[src/rtl/uart_pkg.sv]
// uart_pkg: shared definitions for the UART receive/transmit engines.
//   - rx_state_t    : receiver FSM states
//   - UART_DATA_BITS, UART_TICKS_PER_BIT : default frame/oversampling constants
package uart_pkg;

  localparam int UART_DATA_BITS     = 8;
  localparam int UART_TICKS_PER_BIT = 16;

  typedef enum logic [2:0] {
    IDLE,
    START,
    DATA,
    STOP,
    BREAK
  } rx_state_t;

endpackage

[src/rtl/sync_2ff.sv]
// sync_2ff: generic single-bit two-flop synchronizer for asynchronous inputs.
//   clk  in  : destination clock
//   rst  in  : asynchronous active-high reset; both flops load RESET_VAL
//   d    in  : asynchronous input
//   q    out : synchronized output (2 clk latency)
module sync_2ff #(
  parameter logic RESET_VAL = 1'b0
) (
  input  logic clk,
  input  logic rst,
  input  logic d,
  output logic q
);

  logic [1:0] sync_q;

  always_ff @(posedge clk or posedge rst) begin
    if (rst) sync_q <= {2{RESET_VAL}};
    else     sync_q <= {sync_q[0], d};
  end

  assign q = sync_q[1];

endmodule

[src/rtl/uart_rx.sv]
// uart_rx: oversampling UART receive engine (LSB-first, one stop bit).
//   clk        in  : system clock
//   rst        in  : asynchronous active-high reset
//   rx         in  : serial line, asynchronous, idle high
//   baud_tick  in  : one-clk oversampling enable from the baud generator
//   rx_active  out : asks the baud generator to run its rx tick counter
//   data_out   out : last correctly framed word, held until the next one
//   data_valid out : one-clk strobe when data_out is updated
//   frame_err  out : one-clk strobe when the stop bit is sampled low
//   busy       out : high whenever the receiver is not idle
module uart_rx
  import uart_pkg::*;
#(
  parameter int DATA_BITS     = UART_DATA_BITS,
  parameter int TICKS_PER_BIT = UART_TICKS_PER_BIT
) (
  input  logic                 clk,
  input  logic                 rst,
  input  logic                 rx,
  input  logic                 baud_tick,
  output logic                 rx_active,
  output logic [DATA_BITS-1:0] data_out,
  output logic                 data_valid,
  output logic                 frame_err,
  output logic                 busy
);

  localparam int TW = $clog2(TICKS_PER_BIT);
  localparam int BW = $clog2(DATA_BITS + 1);

  localparam logic [TW-1:0] MID_TICK = TW'(TICKS_PER_BIT / 2 - 1);
  localparam logic [TW-1:0] END_TICK = TW'(TICKS_PER_BIT - 1);
  localparam logic [BW-1:0] LAST_BIT = BW'(DATA_BITS - 1);

  logic                 rxs;
  rx_state_t            state, state_nxt;
  logic [TW-1:0]        tick_cnt;
  logic [BW-1:0]        bit_cnt;
  logic [DATA_BITS-1:0] shreg;

  logic mid_hit, end_hit;
  logic bit_smp, load_data, raise_err;

  // Line idles high, so the synchronizer resets to 1 to avoid a fake start.
  sync_2ff #(.RESET_VAL(1'b1)) u_sync (
    .clk (clk),
    .rst (rst),
    .d   (rx),
    .q   (rxs)
  );

  assign mid_hit = baud_tick && (tick_cnt == MID_TICK);
  assign end_hit = baud_tick && (tick_cnt == END_TICK);

  // State register
  always_ff @(posedge clk or posedge rst) begin
    if (rst) state <= IDLE;
    else     state <= state_nxt;
  end

  // Next-state logic
  always_comb begin
    state_nxt = state;
    case (state)
      IDLE:    if (!rxs)   state_nxt = START;
      START:   if (mid_hit) state_nxt = rxs ? IDLE : DATA;
      DATA:    if (end_hit && (bit_cnt == LAST_BIT)) state_nxt = STOP;
      STOP:    if (end_hit) state_nxt = rxs ? IDLE : BREAK;
      BREAK:   if (rxs)    state_nxt = IDLE;
      default: state_nxt = IDLE;
    endcase
  end

  // FSM outputs and datapath controls
  always_comb begin
    rx_active = (state == START) || (state == DATA) || (state == STOP);
    busy      = (state != IDLE);
    bit_smp   = (state == DATA) && end_hit;
    load_data = (state == STOP) && end_hit &&  rxs;
    raise_err = (state == STOP) && end_hit && !rxs;
  end

  // Counters, shift register and strobes. Any state change clears both
  // counters, so a tick coinciding with a transition is not carried over.
  always_ff @(posedge clk or posedge rst) begin
    if (rst) begin
      tick_cnt   <= '0;
      bit_cnt    <= '0;
      shreg      <= '0;
      data_out   <= '0;
      data_valid <= 1'b0;
      frame_err  <= 1'b0;
    end else begin
      data_valid <= load_data;
      frame_err  <= raise_err;

      if (load_data) data_out <= shreg;

      // LSB arrives first: insert at MSB and shift right.
      if (bit_smp) shreg <= {rxs, shreg[DATA_BITS-1:1]};

      if ((state_nxt != state) || bit_smp) tick_cnt <= '0;
      else if (rx_active && baud_tick)     tick_cnt <= tick_cnt + TW'(1);

      if (state_nxt != state) bit_cnt <= '0;
      else if (bit_smp)       bit_cnt <= bit_cnt + BW'(1);
    end
  end

endmodule

[config.mk]
export PLATFORM = ihp-sg13g2
export DESIGN_NAME = uart_rx
export DESIGN_NICKNAME = d
export VERILOG_FILES = /design/src/rtl/uart_pkg.sv /design/src/rtl/sync_2ff.sv /design/src/rtl/uart_rx.sv
export SDC_FILE = /design/constraint.sdc
export NUM_CORES = 1
export LEC_CHECK = 0
export ABC_AREA = 1
export BUFFER_PORTS_ARGS = -buffer_cell sg13g2_buf_4
export CAP_MARGIN = 30
export CORE_UTILIZATION = 56
export DETAILED_ROUTE_END_ITERATION = 10
export PLACE_DENSITY = 0.76
export RECOVER_POWER = 100
export REMOVE_ABC_BUFFERS = 1
export SYNTH_ARGS = -nofsm -noshare
export SYNTH_HDL_FRONTEND = slang
export SYNTH_SLANG_ARGS = --single-unit
[constraint.sdc]
create_clock -name clk -period 1.16 [get_ports clk]
set_input_delay 0.116 -clock clk [delete_from_list [all_inputs] [get_ports clk]]
set_output_delay 0.116 -clock clk [all_outputs]
set_load 0.02 [all_outputs]
# [Yosys cells after proc, flatten, opt, wreduce, memory -nomap -nowiden]
# Cells that the tools add are included.
[totals] register_bits=31 input_bits=4
[classes] eq_ne=8 n_addsub=2 n_reduce_logical=16 muxes=12
[op_table] cell="3-bit two-way mux" count=6
[op_table] cell="4-bit two-way mux" count=4
[op_table] cell="3-bit case mux with 5 select lines" count=1
[op_table] cell="4-bit by 1-bit adder with 4-bit output (second input constant)" count=2
[op_table] cell="4-bit by 3-bit == test with 1-bit output (second input constant)" count=2
[op_table] cell="1-bit logical AND" count=8
[op_table] cell="3-bit by 2-bit == test with 1-bit output (second input constant)" count=2
[op_table] cell="4-bit == test (second input constant)" count=1
[op_table] cell="2-bit nonzero test" count=2
[op_table] cell="3-bit by 1-bit == test with 1-bit output (second input constant)" count=1
[op_table] cell="3-bit == test (second input constant)" count=1
[op_table] cell="3-bit zero test" count=1
[op_table] cell="1-bit logical OR" count=3
[op_table] cell="3-bit inequality test" count=1
[op_table] cell="3-bit nonzero test" count=1
[op_table] cell="2-bit two-way mux" count=1
[op_table] cell="1-bit zero test" count=1

# [Logic depth before layout (Yosys ltp)]
# Gate-level depths: netlist of the first run.
[depth] word_depth=8 depth_mapped=9 mapped_depth_nobuf=9

# [Hierarchy]
# A second synthesis of the first run with hierarchy kept.
[unflattened] hier_cells=145 hier_area_um2=2498.4
[by_module_without_submodules] mod="uart_rx" area_per_inst_um2=2378.7 cells_each=140 seq_area_each_um2=1420.7 instances=1
[by_module_without_submodules] mod="sync_2ff" area_per_inst_um2=119.8 cells_each=5 seq_area_each_um2=98.0 instances=1

# [Worst setup path after synthesis of the first run]
# No wires, ideal clock.
[synth_timing] path_kind="reg-to-reg" from="register state[0]" to="register tick_cnt[3]" t_arrival_ns=0.901 path_stages_with_launch=10 path_slack_ns=0.133 path_cell_list="dfrbpq_1 > inv_1 > nand2_1 > inv_2 > nor2_2 > and2_1 > nand2b_2 > nor2b_1 > xnor2_1 > nor2b_1"
[synth_via] elab_chain_len=5 elab_cells_between_ends=19 cone_classes="eq/ne: 5; mux: 7; reduce/logical: 7"
[synth_rtl] item="start, declared" line_no="uart_rx.sv:36" source="rx_state_t state, state_nxt;"
[synth_rtl] item="start signal, assigned" line_no="uart_rx.sv:58" source="else state <= state_nxt;"
[synth_rtl] item="3-bit by 1-bit == test with 1-bit output or 3-bit by 2-bit == test with 1-bit output (tied branches)" line_no="uart_rx.sv:76" source="rx_active = (state == START) || (state == DATA) || (state == STOP);"
[synth_rtl] item="1-bit logical OR" line_no="uart_rx.sv:76"
[synth_rtl] item="1-bit logical OR (*)" line_no="uart_rx.sv:76"
[synth_rtl] item="net rx_active" line_no="uart_rx.sv:21" source="output logic rx_active,"
[synth_rtl] item="1-bit logical AND (*)" line_no="uart_rx.sv:103" source="else if (rx_active && baud_tick) tick_cnt <= tick_cnt + TW'(1);"
[synth_rtl] item="2-bit nonzero test (no source line) (*)"
[synth_rtl] item="end signal, assigned" line_no="uart_rx.sv:103"
[synth_rtl] item="end, declared" line_no="uart_rx.sv:37" source="logic [TW-1:0] tick_cnt;"
# Mark *: on every way through the listed nets, which the timed path passes. The rest lies on a longest branch.
# A chain may end at the register's enable or synchronous reset.

# [Worst setup path in the final report of the first run]
[layout_timing] from="register tick_cnt[0]" to="register state[2]"
[layout_via] elab_chain_len=5 elab_cells_between_ends=9 cone_classes="eq/ne: 2; mux: 4; reduce/logical: 3"
[layout_rtl] item="4-bit == test" line_no="uart_rx.sv:53" source="assign end_hit = baud_tick && (tick_cnt == END_TICK);"
[layout_rtl] item="1-bit logical AND" line_no="uart_rx.sv:53"
[layout_rtl] item="1-bit logical AND" line_no="uart_rx.sv:67" source="DATA: if (end_hit && (bit_cnt == LAST_BIT)) state_nxt = STOP;"
[layout_rtl] item="3-bit two-way mux" line_no="uart_rx.sv:67"
[layout_rtl] item="3-bit case mux with 5 select lines (*)" line_no="uart_rx.sv:64" source="case (state)"
[layout_rtl] item="net state_nxt[2]" line_no="uart_rx.sv:36"
# Marks and branches as above.

==> results of run 1 <==
==> sequential cells by signal, indices dropped and copies added, names as in the netlist <==
register       count
data_out           8
u_sync.sync_q      2
data_valid         1
state              3
shreg              8
tick_cnt           4
bit_cnt            4
frame_err          1
==> worst max-delay path by stage <==
stage,slack [ps],end,startpoint
final,-8,state[2],tick_cnt[0]
after global routing,-140,state[2],tick_cnt[0]
after CTS,7,tick_cnt[3],tick_cnt[2]
after detailed placement,20,tick_cnt[0],tick_cnt[0]
after global placement,40,tick_cnt[1],tick_cnt[0]
after floorplan,-100,bit_cnt[2],tick_cnt[0]
==> cells in the mapped netlist <==
library cell,n
dfrbpq_1,31
inv_1,20
nand2_1,15
a21oi_1,11
nor2_1,10
nor3_1,9
o21ai_1,9
nor2b_1,6
nand3_1,5
xnor2_1,4
buf_2,3
inv_2,2
nand2_2,2
nand2b_1,2
nand4_1,2
nor2_2,2
nor3_2,2
and2_1,1
and3_1,1
buf_4,1
mux2_1,1
nand2b_2,1
nand3b_1,1
xor2_1,1
==> area by class of cell <==
cell class                      instances  area, um2
Clock buffer                            9       81.6
Clock inverter                          1       5.44
Fill cell                             207       1360
Inverter                               22        125
Multi-Input combinational cell         85        813
Sequential cell                        31       1530
Timing Repair Buffer                   41        348
==> routing by layer <==
metal,global-route usage,vias to the layer above,share of wire
Metal5,0,-,0
Metal2,0.144,451,0.55
Metal1,-,574,-
Metal4,0.00235,0,0.039
Metal3,0.0791,24,0.42
==> power by group through the flow <==
stage,sequential [uW],combinational [uW],clock [uW]
6_report,1580,359,373
5_1_grt,1580,395,434
4_1_cts,1570,322,387
3_5_place_dp,1590,318,0
3_3_place_gp,1590,310,0
2_1_floorplan,1580,231,0
==> critical path, stage by stage (launching register included) <==
cell and delay [ps]:
dfrbpq_2 200, nand2_2 60, nor3_2 160, nand3_1 180, nand2_2 70, buf_1 70
buf_1 60, buf_1 60, buf_1 70, buf_1 70, buf_1 60
==> what timing repair did <==
action	in CTS	in global routing
setup endpoints to repair	4	15
resized for setup	0	8
endpoints found under the hold margin	1	0
pin swaps	2	5
hold buffers	1	0
setup buffers	5	10
==> metrics by stage <==
stage	hold WS (ps)	instance area [um2]	utilization
floorplan	167	2440	-
global placement	186	2740	0.645
detailed placement	188	2740	0.645
CTS	200	2880	0.677
global route	205	2900	0.681
finish	198	2900	0.681
==> cells by family after synthesis <==
family	Yosys count	share of synthesized area
multiplexers	1	0.00730
flip-flops	31	0.611
AND/OR/NAND/NOR	59	0.213
buffers and inverters	26	0.0665
AO/OA/AOI/OAI	20	0.0730
XOR/XNOR	5	0.0292
==> key figures, run 1 <==
Outcome
  • Status: finished, violations left
  • Failing checks: setup timing

Worst setup path
  • Maximum fanout along the worst path: 5
  • R2R Path End: state[2]
  • Startpoint Class: flop
  • Worst EP arrival: 1280 ps
  • Worst Setup End Kind: flop
  • CP required: 1280 ps
  • CP Class: reg -> reg
  • Reg2Reg Depth: 10
  • Reg2reg setup slack: -8 ps
  • Worst r2r src: tick_cnt[0]

Routing
  • DR DRC count: 0
  • Drt via density: 5.55
  • Metal2 wire length: 2030 um
  • Iter 0 DRT Violations: 40
  • Metal4 WL: 145 um
  • Antenna Violating Nets Remaining: 0
  • Metal3 Wirelength: 1550 um
  • Routed wire length: 3730 um
  • Routed wire per std cell: 19.7 um
  • Via count: 1049
  • Drt pass-1 iters: 4

Global routing
  • First-pass GRT wire length: 6060 um
  • GR Overflow Total: 0
  • Initial antenna violation count: 0
  • Total Routing Usage GR: 0.0540
  • Largest net degree at the start of global routing: 9
  • Vias in the first global route: 1065

Hold path
  • Hold path endpoint: u_sync.sync_q[1]
  • Hold path start: u_sync.sync_q[0]
  • Hold path depth: 0
  • Hold crit path type: reg -> reg

Finish
  • Final nets: 194
  • Layout area overhead: 16.7%
  • Share of cells above drive strength 1: 0.164
  • Post-Layout Cell Count: 189
  • N_diodes: 0
  • Most frequent cells in the layout: buf_1, dfrbpq_1, inv_1
  • Most common cell after layout, fill and taps aside: buf_1

Clock network
  • CTS Root Cell: buf_2
  • Worst-path clk slew: 50 ps
  • H-tree Lvls: 3
  • Clock Tree Buf Depth: 2
  • TritonCTS clock tree: done
  • Num CTS Buffers: 9
  • Clock latency on the worst-skew pair: 230 ps
  • Clock sink count: 31

Pwr
  • Seq pwr share: 0.684
  • PD cells: 798 nW/um2
  • Total power: 2310 uW
  • Sw Share: 0.198
  • Lkg Pwr: 0.0999 uW
  • Combinational Power Share: 0.155
  • VDD IR max: 5.99 mV
  • Net Sw Power: 458 uW
  • Clock Power Share: 0.161
  • Internal power: 1860 uW

Floorplan
  • Die Y-Extent: 102 um
  • # IOs: 16
  • Initial Util: 0.584
  • Row count: 17
  • Area of the core: 4260 um2
  • Die area: 10300 um2
  • Die X-Extent: 102 um
  • Tap cells: 0

Placed design
  • DP Cell Count: 164
  • Post-DP HPWL: 2690 um
  • Final GP Congestion: 0.464
  • Setup WS pre-CTS: 15.1 ps
  • Buffers on Ports: 15

Logic synthesis
  • Syn. warnings: 1
  • Synth top area share: 0.611
  • Synth area leader: dfrbpq_1
  • Syn Area/Cell: 17.5 um2
  • Synthesized area: 2480 um2
  • Number of synthesized register bits: 31
  • Post-synthesis sequential area ratio: 0.611
  • Top post-synthesis cells by area: dfrbpq_1, inv_1, nand2_1
  • Cells after Synth: 142
  • Synth unique cells: 24

STA
  • Rel. slew slack: 0.910
  • RSZ-0062 raised after global routing: yes
  • Fin crit period: 1170 ps
  • Final setup viols: 1
  • Fin. Hold Viols: 0
  • Setup WS post-layout: -7.94 ps
  • Final Slew Violations: 0
  • Max-fanout violation count: 0
  • Fin crit share: 1.01
  • Total negative slack: -7.94 ps
  • Achievable frequency: 856 MHz
  • Final Skew: 5.81 ps
  • Tightest Pin Transition: 227 ps

Job
  • Max-cap violations: 0
Power figures use the tool's default switching activity.
==> inputs of run 2 (changes only) <==
--- a/config.mk
+++ b/config.mk
@@ -7,8 +7,9 @@
 export LEC_CHECK = 0
 export ABC_AREA = 1
 export BUFFER_PORTS_ARGS = -buffer_cell sg13g2_buf_4
-export CAP_MARGIN = 30
-export CORE_UTILIZATION = 56
+export CELL_PAD_IN_SITES_DETAIL_PLACEMENT = 1
+export CELL_PAD_IN_SITES_GLOBAL_PLACEMENT = 1
+export CORE_UTILIZATION = 46
 export DETAILED_ROUTE_END_ITERATION = 10
 export PLACE_DENSITY = 0.76
 export RECOVER_POWER = 100
==> run 2 against run 1 <==
Compared with the run above: the flow now finishes without violations; final area rose by 0.50%; total power rose by 8.2%; combinational power up 9.7%; register-to-register slack better by 50 ps; setup slack improved by 49 ps; critical path depth decreased by 1; non-clock buffer count fell by 7; first-iteration DRC count is 13% lower; sequential share of layout area is 0.32 points lower; wire length increased by 12%; critical path type unchanged; highest routed layer unchanged.
==> key figures, run 2 (synthesis results as in run 1) <==
Placed design
  • Setup WS pre-CTS: -26.8 ps
  • Final GP Congestion: 0.476
  • Buffers on Ports: 15
  • Post-DP HPWL: 3080 um

Worst setup path
  • Reg2Reg Depth: 9
  • Crit path cell chain: nand2_2 > nor3_2 > nand3_1 > nand2_2 > nor2_1 > nor2_2 > nand3_1 > buf_4 > nor2b_1
  • CP Class: reg -> reg
  • Slowest-stage cell, CP: dfrbpq_2
  • Worst Setup End Kind: flop
  • Slowest Stage Delay on Critical Path: 190 ps
  • Crit path from: tick_cnt[2]
  • CP bufs+invs: 1
  • Reg2reg setup slack: 40 ps
  • Family with the most delay on the worst path: simple AND/OR/NAND/NOR gates
  • Maximum fanout along the worst path: 5
  • Critical Path Stages: 9
  • CP required: 1250 ps
  • Startpoint Class: flop
  • Worst r2r src: tick_cnt[2]
  • Worst EP arrival: 1210 ps

Hold path
  • Hold crit path type: in -> reg
  • Hold path depth: 2
  • Hold path start: rx

Finish
  • Core Util, Final: 0.556
  • Most common cell after layout, fill and taps aside: dfrbpq_1
  • Largest registers: data_out: 8 flops, shreg: 8 flops
  • Share of cells above drive strength 1: 0.198
  • Final nets: 187
  • Fill cell count: 362
  • Most frequent cells in the layout: dfrbpq_1, buf_1, inv_1
  • N_diodes: 0
  • Layout area overhead: 17.3%

STA
  • Fin crit period: 1120 ps
  • Achievable frequency: 894 MHz
  • Fin. Hold Viols: 0
  • Final Skew: 5.09 ps
  • Final setup viols: 0
  • Max-fanout violation count: 0
  • Setup WS post-layout: 41.0 ps
  • RSZ-0062 raised after global routing: yes
  • Tightest Pin Transition: 240 ps
  • Rel. slew slack: 0.904
  • Total negative slack: 0 ps
  • Final Slew Violations: 0
  • Fin crit share: 0.965

Clock network
  • Clock Tree Buf Depth: 2
  • H-tree Lvls: 3
  • # hold bufs at CTS: 0
  • CTS Root Cell: buf_4
  • TritonCTS clock tree: done
  • Clock sink count: 31
  • Num CTS Buffers: 9
  • Clock latency on the worst-skew pair: 210 ps
  • Worst-path clk slew: 40 ps

Pwr
  • PD cells: 859 nW/um2
  • VDD IR max: 3.88 mV
  • Lkg Pwr: 0.138 uW

Global routing
  • First-pass GRT wire length: 6930 um
  • Vias in the first global route: 1151
  • GR Overflow Total: 0
  • Initial antenna violation count: 0
  • Largest net degree at the start of global routing: 9
  • Total Routing Usage GR: 0.0529

Routing
  • Via count: 1035
  • DR DRC count: 0
  • Routed wire per std cell: 22.9 um
  • Drt pass-1 iters: 4
  • Routed wire length: 4160 um
  • Drt via density: 5.69
  • Antenna Violating Nets Remaining: 0
  • Iter 0 DRT Violations: 35

Floorplan
  • Initial Util: 0.474
  • Die area: 11800 um2
  • Die Y-Extent: 108 um
  • Die X-Extent: 108 um
  • # IOs: 16
  • Tap cells: 0
  • Row count: 19
  • Area of the core: 5240 um2

Job
  • Max-cap violations: 0

Outcome
  • Status: finished, final reports clean
## run 2: final timing paths
path	to
min	u_sync.sync_q[0]
max in group asynchronous	tick_cnt[0]
min reg2reg	u_sync.sync_q[1]
max reg2reg	tick_cnt[0]
max	tick_cnt[0]
min in group asynchronous	data_out[2]
## run 2: timing repair
| item | CTS | global route |
|---|---|---|
| resized for setup | 2 | 11 |
| cloned | 0 | 0 |
| setup buffers | 0 | 4 |
| pin swaps | 0 | 6 |
| setup endpoints to repair | 6 | 18 |
## run 2: metal layers
metal	vias up	routed length (um)	global-route usage
Metal5	-	0	0
Metal4	0	37	0
Metal3	9	1720	0.0779
Metal2	466	2400	0.143
Metal1	560	-	-
## run 2: power breakdown
group / switching [uW] / internal, uW
sequential: 30.0 / 1550
clock: 246 / 286
combinational: 217 / 177
total: 493 / 2010
## run 2: cell type report
class | instances | area [um2] | area share
Clock buffer | 9 | 131 | 0.0448
Clock inverter | 1 | 5.44 | 0.00187
Inverter | 22 | 123 | 0.0423
Multi-Input combinational cell | 85 | 835 | 0.286
Sequential cell | 31 | 1520 | 0.523
Timing Repair Buffer | 34 | 296 | 0.101
## run 2: worst register-to-register path: stages, from the launching register on
cell      delay, ps
dfrbpq_2        190
nand2_2          50
nor3_2          170
nand3_1         170
nand2_2          50
nor2_1           40
nor2_2           60
nand3_1          90
buf_4           100
nor2b_1          50
## run 2: through the flow
step | cells | total power (uW) | hold slack [ps] | instance area, um2
global route | 182 | 2610 | 121 | 2910
floorplan | 138 | 1810 | 167 | 2440
CTS | 178 | 2470 | 13.2 | 2920
detailed placement | 168 | 1930 | 185 | 2770
finish | 182 | 2500 | 126 | 2910
global placement | 168 | 1920 | 184 | 2770
==> inputs of run 3 (changes only) <==
--- a/config.mk
+++ b/config.mk
@@ -11,7 +11,7 @@
 export CELL_PAD_IN_SITES_GLOBAL_PLACEMENT = 1
 export CORE_UTILIZATION = 46
 export DETAILED_ROUTE_END_ITERATION = 10
-export PLACE_DENSITY = 0.76
+export PLACE_DENSITY = 0.85
 export RECOVER_POWER = 100
 export REMOVE_ABC_BUFFERS = 1
 export SYNTH_ARGS = -nofsm -noshare
==> run 3 against run 2 <==
Compared with the run above: the run now ends with setup timing unresolved; clock-buffer cell count is the same; global-route usage grew 0.47 points; critical path depth unchanged; register-to-register slack got worse by 110 ps; sequential power hardly changed; cell count up 4.9%; sequential share of layout area fell by 2.1 points; maximum frequency decreased by 9.3%; worst hold slack gained 5.1 ps; clock skew grew 1.9 ps; combinational power up 4%; clock power shrank 0.9%.
==> key figures, run 3 (synthesis results as in run 1) <==
Outcome
  • Status: finished, violations left
  • Failing checks: setup timing

Floorplan
  • Die Y-Extent: 108 um
  • Die X-Extent: 108 um
  • Row count: 19
  • Tap cells: 0
  • # IOs: 16
  • Die area: 11800 um2
  • Initial Util: 0.474
  • Area of the core: 5240 um2

Finish
  • Post-Layout Cell Count: 191
  • Final nets: 196
  • Largest registers: data_out: 8 flops, shreg: 8 flops
  • Layout area overhead: 22.4%
  • Most frequent cells in the layout: buf_1, dfrbpq_1, inv_1
  • Most common cell after layout, fill and taps aside: buf_1
  • Core Util, Final: 0.580
  • Finished Cell Area: 3040 um2
  • Share of cells above drive strength 1: 0.241
  • N_diodes: 0

Clock network
  • TritonCTS clock tree: done
  • # hold bufs at CTS: 0
  • Worst-path clk slew: 40 ps
  • Clock Tree Buf Depth: 2
  • Num CTS Buffers: 9
  • Clock latency on the worst-skew pair: 220 ps
  • Clock sink count: 31
  • H-tree Lvls: 3
  • CTS Root Cell: buf_4

STA
  • Total negative slack: -450 ps
  • Tightest Pin Transition: 257 ps
  • Max-fanout violation count: 0
  • Achievable frequency: 810 MHz
  • Setup WS post-layout: -73.9 ps
  • Final Skew: 7.00 ps
  • Final setup viols: 11
  • RSZ-0062 raised after global routing: yes
  • Final Slew Violations: 0
  • Rel. slew slack: 0.898
  • Fin crit period: 1230 ps
  • Fin. Hold Viols: 0
  • Fin crit share: 1.06

Routing
  • Via count: 1159
  • Routed wire length: 4940 um
  • Iter 0 DRT Violations: 103
  • Drt via density: 6.07
  • DR DRC count: 0
  • Drt pass-1 iters: 4
  • Routed wire per std cell: 25.9 um
  • Antenna Violating Nets Remaining: 0

Placed design
  • Dpl cell area: 2800 um2
  • Buffers on Ports: 15
  • Post-DP HPWL: 3400 um
  • DP Cell Count: 169
  • Final GP Congestion: 0.484

Pwr
  • Lkg Pwr: 0.133 uW
  • Total power: 2520 uW
  • VDD IR max: 5.64 mV
  • PD cells: 829 nW/um2

Global routing
  • GR Overflow Total: 0
  • Largest net degree at the start of global routing: 9
  • Total Routing Usage GR: 0.0576
  • Initial antenna violation count: 0
  • Vias in the first global route: 1122
  • First-pass GRT wire length: 7370 um

Worst setup path
  • Startpoint Class: flop
  • CP Class: reg -> reg
  • CP required: 1250 ps
  • Worst Setup End Kind: flop
  • Maximum fanout along the worst path: 5
  • Worst EP arrival: 1330 ps

Hold path
  • Hold crit path type: in -> reg

Job
  • Max-cap violations: 0
[run 3: changes by cell type in the layout (fill, tap and decap cells not counted), sizes merged]
cell,delta
buf,+9
[run 3: area by class of cell]
type                       count  area (um2)
multi-input combinational     85         864
clock buffer                   9         131
fill                         347        2200
clock inverter                 1        5.44
inverter                      22         127
timing repair buffer          43         388
sequential                    31        1530
[run 3: final timing paths]
check | startpoint | end | slack [ps] | cells after the start
max in group asynchronous | rst | u_sync.sync_q[0] | 500 | 3
min in group asynchronous | rst | u_sync.sync_q[1] | 340 | 2
max | tick_cnt[1] | state[0] | -70 | 9
min reg2reg | u_sync.sync_q[0] | u_sync.sync_q[1] | 200 | 0
min | rx | u_sync.sync_q[0] | 130 | 2
max reg2reg | tick_cnt[1] | state[0] | -70 | 9
[run 3: worst max-delay path: stages (launching register included)]
cell	delay, ps
dfrbpq_2	190
nand2_2	80
nor3_2	190
nand3_1	190
buf_2	140
buf_1	70
buf_1	70
buf_1	70
buf_1	70
nand3_1	50
[run 3: repair_timing]
item / 4_1_cts / 5_1_grt
pin swaps: 0 / 9
endpoints found under the setup margin: 3 / 20
resized for setup: 1 / 22
setup buffers: 0 / 12
[run 3: report_power, final]
part / total, uW / switching [uW] / internal, uW
sequential: 1580 / 34.6 / 1550
clock: 527 / 242 / 285
combinational: 411 / 239 / 172
[run 3: metrics by stage]
step	hold slack, ps	worst slack (ps)
floorplan	167	-96.0
global placement	186	81.0
detailed placement	195	17.1
CTS	20.3	0.780
global route	126	-177
finish	131	-73.9
[run 3: layer usage]
metal	GRT usage	wire length, um
Metal2	0.167	2960
Metal3	0.0758	1750
Metal4	0	226
Metal5	0	0
